## src/rtl/cext_aligner.sv

```systemverilog
// -----------------------------------------------------------------------------
// cext_aligner
//
// Instruction realigner for the RISC-V compressed (C) extension. Sits between
// the instruction cache response and the fetch stage. It selects the 16- or
// 32-bit instruction found at a halfword-aligned fetch PC, reports its size so
// fetch can advance by 2 or 4, and assembles 32-bit instructions that straddle
// a word boundary from two consecutive cache words.
//
// Optional feature macro: CEXT_SPLIT_FETCH_EN
//   defined   : straddling instructions are assembled over two cache accesses
//               (RUN -> SPLIT -> RUN); misalign_exc_o is tied low.
//   undefined : no SPLIT state and no holding registers; a straddle is reported
//               combinationally on misalign_exc_o instead.
//
// Parameters
//   XLEN            PC / address width.
//   NOP             instruction driven when no valid instruction is available.
//
// Ports
//   clk             clock.
//   rst_n           asynchronous active-low reset.
//   pc_ff_i         current fetch PC (halfword aligned, bit 0 ignored).
//   icache_valid_i  cache ack; icache_rdata_i is valid this cycle.
//   icache_rdata_i  cache word at icache_addr_o.
//   if_stall_i      fetch is held by the forward/stall unit.
//   flush_i         redirect (new PC from csr/exe, or wfi).
//   icache_addr_o   word-aligned address fetch presents to the cache.
//   instr_o         selected instruction; compressed ones zero-extended.
//   is_comp_o       instr_o is a 16-bit instruction.
//   pc_aligned_o    PC of instr_o.
//   instr_valid_o   instr_o is a real instruction.
//   stall_o         fetch must hold pc_ff.
//   misalign_exc_o  unsupported straddling instruction.
// -----------------------------------------------------------------------------
module cext_aligner #(
    parameter int          XLEN = 32,
    parameter logic [31:0] NOP  = 32'h0000_0013
) (
    input  logic            clk,
    input  logic            rst_n,
    input  logic [XLEN-1:0] pc_ff_i,
    input  logic            icache_valid_i,
    input  logic [31:0]     icache_rdata_i,
    input  logic            if_stall_i,
    input  logic            flush_i,
    output logic [XLEN-1:0] icache_addr_o,
    output logic [31:0]     instr_o,
    output logic            is_comp_o,
    output logic [XLEN-1:0] pc_aligned_o,
    output logic            instr_valid_o,
    output logic            stall_o,
    output logic            misalign_exc_o
);

    // -------------------------------------------------------------------------
    // RUN-mode decode of the current cache word. Purely combinational so an
    // aligned or compressed instruction costs no extra latency.
    // -------------------------------------------------------------------------
    logic [15:0]     run_half;      // halfword addressed by pc_ff_i[1]
    logic [31:0]     run_instr;
    logic            run_comp;
    logic            run_valid;
    logic            run_straddle;  // 32-bit instruction starting in upper half
    logic [XLEN-1:0] run_addr;

    assign run_half = pc_ff_i[1] ? icache_rdata_i[31:16] : icache_rdata_i[15:0];
    assign run_addr = {pc_ff_i[XLEN-1:2], 2'b00};

    // NOTE: every signal written in an always_comb gets a default first, so no
    // path leaves it unassigned and no latch is inferred.
    always_comb begin
        run_instr    = NOP;
        run_comp     = 1'b0;
        run_valid    = 1'b0;
        run_straddle = 1'b0;
        if (icache_valid_i) begin
            if (run_half[1:0] != 2'b11) begin
                // Low two bits other than 2'b11 mark a compressed instruction.
                run_instr = {16'h0000, run_half};
                run_comp  = 1'b1;
                run_valid = 1'b1;
            end else if (!pc_ff_i[1]) begin
                run_instr = icache_rdata_i;
                run_valid = 1'b1;
            end else begin
                // Only the lower half of a 32-bit instruction is in this word.
                run_straddle = 1'b1;
            end
        end
    end

`ifdef CEXT_SPLIT_FETCH_EN

    // -------------------------------------------------------------------------
    // Two-state realigner: SPLIT holds the lower half of a straddling
    // instruction while the following word is fetched.
    // -------------------------------------------------------------------------
    typedef enum logic {
        ST_RUN   = 1'b0,
        ST_SPLIT = 1'b1
    } state_t;

    state_t          state_q, state_d;
    logic [15:0]     hbuf_q, hbuf_d;   // lower half of the straddling instruction
    logic [XLEN-1:0] spc_q, spc_d;     // PC of the straddling instruction

    // NOTE: state is updated with non-blocking assignments only, and the
    // asynchronous reset clears every register (including mid-SPLIT) so the
    // block never resumes a half-assembled instruction after reset.
    always_ff @(posedge clk or negedge rst_n) begin
        if (!rst_n) begin
            state_q <= ST_RUN;
            hbuf_q  <= 16'h0000;
            spc_q   <= '0;
        end else begin
            state_q <= state_d;
            hbuf_q  <= hbuf_d;
            spc_q   <= spc_d;
        end
    end

    always_comb begin
        state_d        = state_q;
        hbuf_d         = hbuf_q;
        spc_d          = spc_q;

        icache_addr_o  = run_addr;
        instr_o        = run_instr;
        is_comp_o      = run_comp;
        pc_aligned_o   = pc_ff_i;
        instr_valid_o  = run_valid;
        stall_o        = 1'b0;
        misalign_exc_o = 1'b0;

        unique case (state_q)
            ST_RUN: begin
                // stall_o depends only on the cache response, never on
                // if_stall_i, so there is no loop through the fetch stall.
                stall_o = run_straddle;
                if (run_straddle && !if_stall_i && !flush_i) begin
                    hbuf_d  = run_half;
                    spc_d   = pc_ff_i;
                    state_d = ST_SPLIT;
                end
            end

            ST_SPLIT: begin
                icache_addr_o = {spc_q[XLEN-1:2], 2'b00} + XLEN'(4);
                pc_aligned_o  = spc_q;
                stall_o       = !icache_valid_i;
                instr_o       = NOP;
                is_comp_o     = 1'b0;
                instr_valid_o = 1'b0;
                if (icache_valid_i) begin
                    // Upper half of the instruction is the low half of word+4.
                    instr_o       = {icache_rdata_i[15:0], hbuf_q};
                    instr_valid_o = 1'b1;
                    // While fetch is held the assembled instruction stays on
                    // the outputs; leave only once fetch accepts it.
                    if (!if_stall_i) begin
                        state_d = ST_RUN;
                    end
                end
            end

            default: begin
                state_d = ST_RUN;
            end
        endcase

        // A redirect discards whatever is in flight, including an instruction
        // assembled in this very cycle.
        if (flush_i) begin
            state_d       = ST_RUN;
            hbuf_d        = 16'h0000;
            instr_valid_o = 1'b0;
            stall_o       = 1'b0;
        end
    end

    // Bit 0 of the PC is never used for selection.
    logic unused_pc_bit0;
    assign unused_pc_bit0 = pc_ff_i[0];

`else

    // -------------------------------------------------------------------------
    // Without split fetch there is no state: a straddle is flagged so that
    // fetch/ID can raise the instruction-misaligned exception.
    // -------------------------------------------------------------------------
    always_comb begin
        icache_addr_o  = run_addr;
        instr_o        = run_instr;
        is_comp_o      = run_comp;
        pc_aligned_o   = pc_ff_i;
        instr_valid_o  = run_valid;
        stall_o        = 1'b0;
        misalign_exc_o = run_straddle;
        if (flush_i) begin
            instr_valid_o = 1'b0;
        end
    end

    // Clock, reset and the fetch stall have no effect in this configuration.
    logic unused_inputs;
    assign unused_inputs = ^{clk, rst_n, if_stall_i, pc_ff_i[0]};

`endif

endmodule

```

## config.mk

```make
export PLATFORM = ihp-sg13g2
export DESIGN_NAME = cext_aligner
export DESIGN_NICKNAME = d
export VERILOG_FILES = /design/src/rtl/cext_aligner.sv
export SDC_FILE = /design/constraint.sdc
export NUM_CORES = 1
export LEC_CHECK = 0
export BUFFER_PORTS_ARGS = -buffer_cell sg13g2_buf_2
export CAP_MARGIN = 30
export CORE_UTILIZATION = 27
export DETAILED_ROUTE_END_ITERATION = 6
export PLACE_DENSITY = 0.81
export SLEW_MARGIN = 25
export SYNTH_ARGS = -nofsm -noshare
export SYNTH_HDL_FRONTEND = slang
export SYNTH_SLANG_ARGS = --single-unit
```

## constraint.sdc

```tcl
create_clock -name vclk -period 0.8
set_input_delay 0.04 -clock vclk [all_inputs]
set_output_delay 0.04 -clock vclk [all_outputs]
set_load 0.03 [all_outputs]
```

# After elaboration in Yosys (flattened, before gate mapping)
# Cells that the tools add are included.
[totals]
wordCells = 14
in_bits = 69
output_inout_bits = 100
regBits = 0
[classes]
muxes = 13
eq_ne = 1
[op_table]
columns = ["cell", "n"]
rows = [
  ["$mux 32", 3],
  ["$mux 16", 1],
  ["$mux 1", 9],
  ["$ne 2x2->1 const B", 1],
]

# Logic depth before layout (Yosys ltp)
# Gate-level depths: netlist (run 1).
[depth]
depth_word = 5
ltp_mapped = 6
ltp_nobuf = 3

# Worst setup path before layout (run 1)
# Ideal clock, no wire load.
[synth_timing]
path_type = "in2out"
from = "input port pc_ff_i[1]"
to = "output port instr_o[21]"
n_path_buf = 3
arrival_ps = 617
cell_stages = 6
required_time_ps = 760
slack_ps = 143
path_cell_list = "buf_8 nor2b_2 and3_1 buf_8 buf_8 and2_1"
[synth_between]
elab_chain_cells = 4
word_cells_on_any_way = 5
classes_between = "eq/ne: 1; mux: 4"
[synth_lines]
columns = ["element", "line_no", "rtl"]
rows = [
  ["start: declaration", "42", "input logic [XLEN-1:0] pc_ff_i,"],
  ["$mux 16", "67", "assign run_half = pc_ff_i[1] ? icache_rdata_i[31:16] : icache_rdata_i[15:0];"],
  ["$ne 2x2->1", "78", "if (run_half[1:0] != 2'b11) begin"],
  ["$mux 32 *", "78", ""],
  ["$mux 32 *", "77", "if (icache_valid_i) begin"],
  ["end: declaration", "48", "output logic [31:0] instr_o,"],
]
# Every way passes the cells marked *; elsewhere a longest branch is shown, timed or not.

# Final worst setup path (run 1)
[layout_timing]
from = "input port icache_rdata_i[0]"
to = "output port instr_o[26]"
[layout_between]
elab_chain_cells = 4
[layout_lines]
columns = ["element", "line_no", "rtl"]
rows = [
  ["start: declaration", "44", "input logic [31:0] icache_rdata_i,"],
  ["$mux 16", "67", ""],
  ["$ne 2x2->1", "78", ""],
  ["$mux 32", "78", ""],
  ["$mux 32", "77", ""],
]
# No other way between the ends.

==> impl_results.md, run 1 <==
- Clock buffer count: 0
- Die height: 102.1 µm
- NetSw: 0.0001744 W
- Metal3 wire length: 1.960 mm
- Top pwr grp: combinational logic
- Drt pass-1 iters: 4
- Max-fanout violation count: 0
- Top cells by area, synth: buf_1, and2_1, a21oi_1, nand3_1, nand2_1
- Final Critical Period: 0.7368 ns
- Die ar.: 0.01042 mm²
- Max cap viols: 0
- Critical path required time: 0.76 ns
- Post-DP HPWL: 3.530 mm
- Syn. warnings: 0
- Final Setup Violations: 0
- Wl on Metal2: 1.949 mm
- Critical Path Source Type: input port
- Total internal power: 0.0001207 W
- Run status: completed
- Mapped Cells: 146
- Metal4 WL: 23 µm
- P&R area growth vs syn: 16.12%
- Fill cell count: 319
- RSZ-0062 raised after global routing: false
- Final Max Slew Viols: 0
- Maximum clock rate: 1.357 GHz
- Proportion of layout cells with a drive suffix above 1: 50.31%
- Diode count: 0
- Avg Cell Area, Syn: 8.326 µm²
- Final nets: 230
- Worst hold start: pc_ff_i[9]
- DR iter-0 viols: 44
- GPL Wtd Cong: 0.5696
- WHS Endpoint: pc_aligned_o[9]
- Worst Tran Pin Value: 0.1566 ns
- Chip width: 102.1 µm
- Pleak: 184.7 nW
- Most frequent cell after synthesis: buf_1
- First-pass GRT wire length: 6.076 mm
- Antenna Nets Post-Route: 0
- Setup TNS: 0 ns
- WP data arrival: 0.70 ns
- Crit-path max FO: 8
- Combinational power share: 99.9%
- Switching share of power: 59.06%
- Final hold viol count: 0
- Largest net degree at the start of global routing: 9
- Fin Hold WS: 0.08003 ns
- Register area share after synthesis: 0%
- Drt drc: 0
- Crit path capture type: primary output
- Commonest cells in the netlist: buf_1, nand2_1, and2_1
- Via count of the first global-routing pass: 931
- # hold bufs at CTS: 0
- DRT Wirelength: 3.933 mm
- DR vias: 807
- Hold Path Depth: 0
- Top Ports: 169
- VDD IR max: 0.8134 mV
- Vias/cell: 5.075
- PortBufs: 71
- Number of sequential cells: 0
- Initial antenna violation count: 0
- Sequential Power: 0 W
- Site row count: 17
- Cell area after synthesis: 0.001216 mm²
- Fin crit share: 92.10%
- Reg power frac: 0%
- Initial Util: 28.35%
- Total track usage: 5.022%
- Rel. slew slack: 93.75%
- Pwr Density: 209.2 mW/mm²
- Remaining Overflow, GRT: 0
- Hold Crit Class: in2out
- Comb pwr: 0.000295 W
- Critical path class: in2out
- Sequential cell area: 0 µm²
- Top-area cell type share of the netlist area: 40.60%
- N_taps: 0
- Yosys cell types: 18
- Largest area contributor in the netlist: buf_1
- DR WL/cell: 24.74 µm
- Core ar.: 0.004287 mm²
-- how the worst max path moves through the flow --
stage                 startpoint           to  slack (ns)  depth (start not counted)
6_report       icache_rdata_i[0]  instr_o[26]        0.06                          6
5_1_grt        icache_rdata_i[0]  instr_o[29]       0.002                          6
4_1_cts        icache_rdata_i[0]  instr_o[18]        0.02                          6
3_5_place_dp   icache_rdata_i[0]  instr_o[18]        0.02                          6
3_3_place_gp   icache_rdata_i[0]  instr_o[21]        0.04                          6
2_1_floorplan         pc_ff_i[1]  instr_o[21]        0.14                          6
-- cell families after synthesis --
logic type,count (synthesis),share of synthesized area [%]
compound gates,17,12.83
buf+inv,75,48.66
other cells,1,0.5970
simple gates,53,37.91
-- layer usage --
layer	vias up	part of all wire, %	track usage [%]
Metal1	421	-	-
Metal2	372	50	11.16
Metal3	14	50	8.907
Metal4	0	0.58	0.3282
Metal5	-	0	0
-- power groups by stage --
stage                     registers, W  logic [W]  clock network, W
after floorplan                      0   0.000374                 0
after global placement               0   0.000291                 0
after detailed placement             0   0.000295                 0
after CTS                            0   0.000295                 0
after global routing                 0   0.000320                 0
-- layout by cell type (no fill, tap or decap) --
cell type and instances:
nand3_1 14, tielo 3, inv_1 2, nand2b_1 1, inv_2 1, buf_2 76
a21oi_1 15, o21ai_1 1, a22oi_1 1, nand2_1 17, nor2b_1 1, nor2_1 1
buf_1 5, and3_1 1, and4_1 1, buf_4 2, nor2b_2 1, and2_1 16
-- per-stage QoR --
| step | area [µm²] | setup slack [ns] | std cells | utilization, % | power [W] |
|---|---|---|---|---|---|
| final | 1412 | 0.06320 | 159 | 32.92 | 0.0002954 |
| after global routing | 1412 | 0.002244 | 159 | 32.92 | 0.0003205 |
| after CTS | 1404 | 0.02145 | 159 | 32.76 | 0.0002952 |
| after detailed placement | 1404 | 0.02494 | 159 | 32.76 | 0.0002945 |
| after global placement | 1404 | 0.04291 | 159 | 32.76 | 0.0002913 |
| after floorplan | 1230 | 0.1430 | 148 | - | 0.0003742 |
-- critical path, cell delays in order --
cell	delay, ns
buf_2	0.05
nor2b_2	0.11
and3_1	0.16
buf_4	0.13
and2_1	0.09
buf_2	0.11
-- what timing repair did --
action	CTS	global route
resized for setup	0	2
endpoints found under the setup margin	0	14
setup buffers	0	0
-- area by class of cell --
type / instances / area (µm²) / area share [%]
Inverter: 3 / 18.14 / 1.285
Tie cell: 3 / 21.77 / 1.542
Multi-Input combinational cell: 70 / 616.9 / 43.70
Timing Repair Buffer: 83 / 754.8 / 53.47
Note: power is estimated with default switching activity, not from simulation.
==> inputs of run 2 (changes only) <==
PLACE_DENSITY = 0.84   (was 0.81)
==> run 2 against run 1 <==
  * Total power is 0.40% lower
  * Die area stayed put
  * Final area is 0.13% lower
  * Routed wire length is 0.53% higher
  * Clock-buffer cell count stayed put
  * Sequential cell count stayed put
  * Worst setup slack worse by 0.023 ns
  * First-iteration DRC count is 6.8% higher
  * Via count is 1.7% lower
  * Worst hold slack hardly changed
  * Critical endpoint is now instr_o[29]
  * Largest cell class unchanged
  * Largest power group unchanged
==> impl_results.md, run 2 (synthesized netlist as in run 1, its figures left out) <==
- Run status: completed
- Rel. slew slack: 94.09% (+0.33 points)
- Fill cell count: 333 (+4.4%)
- Vias/cell: 5.019 (-1.1%)
- Final Max Slew Viols: 0 (unchanged)
- DR WL/cell: 25.03 µm (+1.2%)
- P&R area growth vs syn: 15.97%
- Antenna Nets Post-Route: 0 (unchanged)
- Die height: 102.1 µm (unchanged)
- Initial antenna violation count: 0 (unchanged)
- N_taps: 0 (unchanged)
- Multi-input gate area: 616.9 µm² (unchanged)
- Diode count: 0 (unchanged)
- Post-DP Area: 0.001390 mm² (-1.0%)
- Largest net degree at the start of global routing: 9 (unchanged)
- Site row count: 17 (unchanged)
- Final Critical Period: 0.7593 ns (+0.02254 ns)
- Drt drc: 0 (unchanged)
- Total track usage: 4.952% (-0.070 points)
- GPL Wtd Cong: 0.5836 (+2.5%)
- Hold Path Depth: 0 (unchanged)
- Max cap viols: 0 (unchanged)
- DR iter-0 viols: 47 (+6.8%)
- Via count of the first global-routing pass: 866 (-7.0%)
- Max-fanout violation count: 0 (unchanged)
- Critical Path Source Type: input port
- Post-CTS setup repair buffer count: 0 (unchanged)
- Sequential cell area: 0 µm² (unchanged)
- PortBufs: 71 (unchanged)
- Commonest cells after routing, fill and taps aside: buf_2, nand2_1, and2_1, a21oi_1, nand3_1
- Final nets: 229 (-0.43%)
- VDD IR max: 0.5856 mV (-28%)
- Crit path capture type: primary output
- Crit. Startpoint: icache_rdata_i[0]
- Core ar.: 0.004287 mm² (unchanged)
- Switching share of power: 59.10% (about the same)
- Number of sequential cells: 0 (unchanged)
- Initial Util: 28.35% (unchanged)
- Most common cell after layout, fill and taps aside: buf_2
- Placed Instances: 158 (-0.63%)
- Design area: 0.001410 mm² (-0.13%)
- Die ar.: 0.01042 mm² (unchanged)
- Top Ports: 169 (unchanged)
- Crit-path max FO: 7 (-1)
- Final cell count without fillers: 158 (-0.63%)
- Post-DP HPWL: 3.487 mm (-1.2%)
- Fin crit share: 94.92% (+2.8 points)
- NetSw: 0.0001738 W (-0.34%)
- Drt pass-1 iters: 4 (unchanged)
- Critical path required time: 0.76 ns (about the same)
- Worst Tran Pin Value: 0.1483 ns (-0.008380 ns)
- Remaining Overflow, GRT: 0 (unchanged)
- Total internal power: 0.0001201 W (-0.49%)
- Pwr Density: 208.7 mW/mm² (-0.28%)
- Chip width: 102.1 µm (unchanged)
- Top pwr grp: combinational logic
- Worst hold start: pc_ff_i[0]
- Final Setup Violations: 0 (unchanged)
- Reg power frac: 0% (unchanged)
- Sequential Power: 0 W
- DR vias: 793 (-1.7%)
- Hold Crit Class: in2out
- Pleak: 181.6 nW (-1.7%)
- DRT Wirelength: 3.954 mm (+0.53%)
- Critical path class: in2out
- Clock buffer count: 0 (unchanged)
- Maximum clock rate: 1.317 GHz (-3.0%)
- RSZ-0062 raised after global routing: true
- Proportion of layout cells with a drive suffix above 1: 50.63% (+0.32 points)
- First-pass GRT wire length: 6.012 mm (-1.1%)
- Combinational power share: 99.9% (about the same)
- Comb pwr: 0.000294 W (about the same)
- Final hold viol count: 0 (unchanged)
- WP data arrival: 0.72 ns (+0.02 ns)
## run 2: changes by cell type in the layout (fill, tap and decap cells not counted), sizes merged
cell / before / now
buf: 83 / 82
## run 2: area by class of cell
class / count / area share (%)
Timing Repair Buffer: 82 / 53.41
Multi-Input combinational cell: 70 / 43.76
Inverter: 3 / 1.287
Tie cell: 3 / 1.544
## run 2: final timing paths
check	end	slack, ns
worst max-delay path	instr_o[29]	0.04
worst min-delay path	pc_aligned_o[0]	0.08
## run 2: worst max-delay path, cell delays in order
cell and delay, ns:
buf_2 0.05, nor2b_2 0.12, and3_1 0.17, buf_4 0.13, and2_1 0.09, buf_2 0.11
## run 2: power by group through the flow
stage	clock network (W)	logic [W]	registers (W)
floorplan	0	0.000374	0
global placement	0	0.000288	0
detailed placement	0	0.000292	0
CTS	0	0.000292	0
global route	0	0.000318	0
## run 2: per-layer routing
metal   track usage [%]  wire length (µm)  share of wire, %
Metal5                0                 0                 0
Metal4           0.3282                30              0.76
Metal2            11.91              2038                52
Metal3            8.119              1885                48
## run 2: metrics by stage
stage                     worst slack [ns]   power, W  utilization, %  setup TNS (ns)  hold slack [ns]
after floorplan                     0.1430  0.0003742               -               0           0.1599
after global placement             0.03866  0.0002883           32.42               0          0.08012
after detailed placement         -0.003410  0.0002918           32.42        -0.01328          0.08012
after CTS                          0.04265  0.0002922           32.46               0          0.08012
after global routing              -0.01355  0.0003184           32.88        -0.06984          0.08029
final                              0.04066  0.0002942           32.88               0          0.08002
## run 2: timing repair
item,4_1_cts,5_1_grt
pin swaps,0,1
resized for setup,1,4
endpoints found under the setup margin,6,14
hold buffers,0,0
==> inputs of run 3 (changes only) <==
CORE_UTILIZATION = 30   (was 27)
PLACE_DENSITY = 0.92   (was 0.84)
clock period = 0.95 ns   (was 0.8 ns; I/O delays follow)
==> run 3 against run 2 <==
  * Final area decreased by 2.2%
  * Clock-buffer cell count unchanged
  * First-iteration DRC count decreased by 40%
  * Total power decreased by 18%
==> impl_results.md, run 3 (synthesized netlist as in run 1, its figures left out) <==
- Combinational power share: 99.9% (about the same)
- GPL Wtd Cong: 0.5120 (-12%)
- Via count of the first global-routing pass: 745 (-14%)
- RSZ-0062 raised after global routing: false
- Place WS: 0.1240 ns (+0.1274 ns)
- Initial antenna violation count: 0 (unchanged)
- Maximum clock rate: 1.237 GHz
- Post-CTS setup repair buffer count: 0 (unchanged)
- Pwr Density: 175.2 mW/mm² (-16%)
- Final WS setup: 0.1418 ns (+0.1012 ns)
- Number of sequential cells: 0 (unchanged)
- Proportion of layout cells with a drive suffix above 1: 48.41% (-2.2 points)
- # hold bufs at CTS: 0 (unchanged)
- Final nets: 228 (-0.44%)
- Run status: completed
- Top pwr grp: combinational logic
- Top Ports: 169 (unchanged)
- Fin Hold WS: 0.09502 ns (+0.01500 ns)
- Largest net degree at the start of global routing: 9 (unchanged)
- P&R area growth vs syn: 13.43%
- Site row count: 16 (-1)
- Max cap viols: 0 (unchanged)
- Most common cell after layout, fill and taps aside: buf_2
- Diode count: 0 (unchanged)
- Critical path required time: 0.90 ns (+0.14 ns)
- Final Critical Period: 0.8082 ns
- Die ar.: 0.009733 mm² (-6.6%)
- Die height: 98.66 µm (-3.4%)
- Post-layout util: 35.98% (+3.1 points)
- Rel. slew slack: 92.83% (-1.3 points)
- Reg power frac: 0% (unchanged)
- Worst hold start: pc_ff_i[0]
- Crit path capture type: primary output
- # resized after CTS: 0 (-1)
- DR iter-0 viols: 28 (-40%)
- Sequential Power: 0 W
- Drt pass-1 iters: 4 (unchanged)
- N_taps: 0 (unchanged)
- Drt drc: 0 (unchanged)
- Worst Tran Pin Value: 0.1797 ns (+0.03143 ns)
- Critical path class: in2out
- WP data arrival: 0.76 ns (+0.04 ns)
- Chip width: 98.66 µm (-3.4%)
- Comb pwr: 0.000241 W (-18%)
- Switching share of power: 59.68% (+0.58 points)
- Hold Crit Class: in2out
- Remaining Overflow, GRT: 0 (unchanged)
- Antenna Nets Post-Route: 0 (unchanged)
- Vias/cell: 4.866 (-3.0%)
- Crit path cell chain: buf_2, nor2b_2, and3_1, buf_2, and2_1, buf_2
- First-pass GRT wire length: 5.407 mm (-10%)
- Fin crit share: 85.07%
- PortBufs: 71 (unchanged)
- Final Setup Violations: 0 (unchanged)
- Total track usage: 4.965% (+0.012 points)
- Final hold viol count: 0 (unchanged)
- Commonest cells after routing, fill and taps aside: buf_2, nand2_1, and2_1, a21oi_1, nand3_1
- Max stage delay on crit path: 0.20 ns (+0.03 ns)
- Post-DP HPWL: 3.373 mm (-3.3%)
- Setup TNS: 0 ns (unchanged)
- Sequential cell area: 0 µm² (unchanged)
- Critical Path Source Type: input port
- Core ar.: 0.003832 mm² (-11%)
- NetSw: 0.0001442 W (-17%)
- DR WL/cell: 24.46 µm (-2.2%)
- DR vias: 764 (-3.7%)
- VDD IR max: 1.382 mV (+140%)
- Total internal power: 0.00009725 W (-19%)
- Max-fanout violation count: 0 (unchanged)
- Slowest CP cell: and3_1
- DRT Wirelength: 3.841 mm (-2.9%)
- Crit-path max FO: 7 (unchanged)
- Hold Path Depth: 0 (unchanged)
- Total power draw: 0.0002416 W (-18%)
- Final Max Slew Viols: 0 (unchanged)
- Pleak: 157.3 nW (-13%)
- Most frequent CP cell: buf_2
- Clock buffer count: 0 (unchanged)
- WHS Endpoint: pc_aligned_o[0]
- Fill cell count: 287 (-14%)
- Initial Util: 31.72% (+3.4 points)
## run 3: cell count changes in the layout (fill, tap and decap cells not counted)
cell   delta
buf_1     +3
buf_4     -3
buf_2     -1
## run 3: metrics by stage
| stage | instance area, µm² | instances |
|---|---|---|
| global route | 1379 | 157 |
| finish | 1379 | 157 |
| global placement | 1379 | 157 |
| CTS | 1379 | 157 |
| detailed placement | 1379 | 157 |
| floorplan | 1230 | 148 |
## run 3: layout make-up
| class | count | area (µm²) | area share (%) |
|---|---|---|---|
| Multi-Input combinational cell | 70 | 616.9 | 44.74 |
| Inverter | 3 | 18.14 | 1.316 |
| Timing Repair Buffer | 81 | 722.1 | 52.37 |
| Tie cell | 3 | 21.77 | 1.579 |
## run 3: worst max-delay path by stage
stage                      start     endpoint  slack, ns  cells past startpoint
3_3_place_gp          pc_ff_i[1]  instr_o[20]       0.14                      6
6_report       icache_rdata_i[0]  instr_o[17]       0.14                      6
3_5_place_dp          pc_ff_i[1]  instr_o[18]       0.12                      6
2_1_floorplan         pc_ff_i[1]  instr_o[21]       0.28                      6
5_1_grt               pc_ff_i[1]  instr_o[21]       0.06                      6
4_1_cts               pc_ff_i[1]  instr_o[18]       0.12                      6
## run 3: power groups by stage
| stage | Combinational, W | Clock, W | Sequential [W] |
|---|---|---|---|
| global placement | 0.000239 | 0 | 0 |
| detailed placement | 0.000243 | 0 | 0 |
| floorplan | 0.000315 | 0 | 0 |
| CTS | 0.000244 | 0 | 0 |
| global route | 0.000262 | 0 | 0 |
## run 3: metal layers
layer   GRT usage (%)  share of wire, %  wire length (µm)  up-vias
Metal1              -                 -                 -      418
Metal2          13.24                57              2192      330
Metal5              0                 0                 0        -
Metal3          7.201                41              1593       16
Metal4         0.2053               1.4                55        0
## run 3: critical path: cells and delay by family
| family | cells | cell delay [ns] |
|---|---|---|
| buffers and inverters | 3 | 0.30 |
| and+or+nand+nor | 3 | 0.41 |
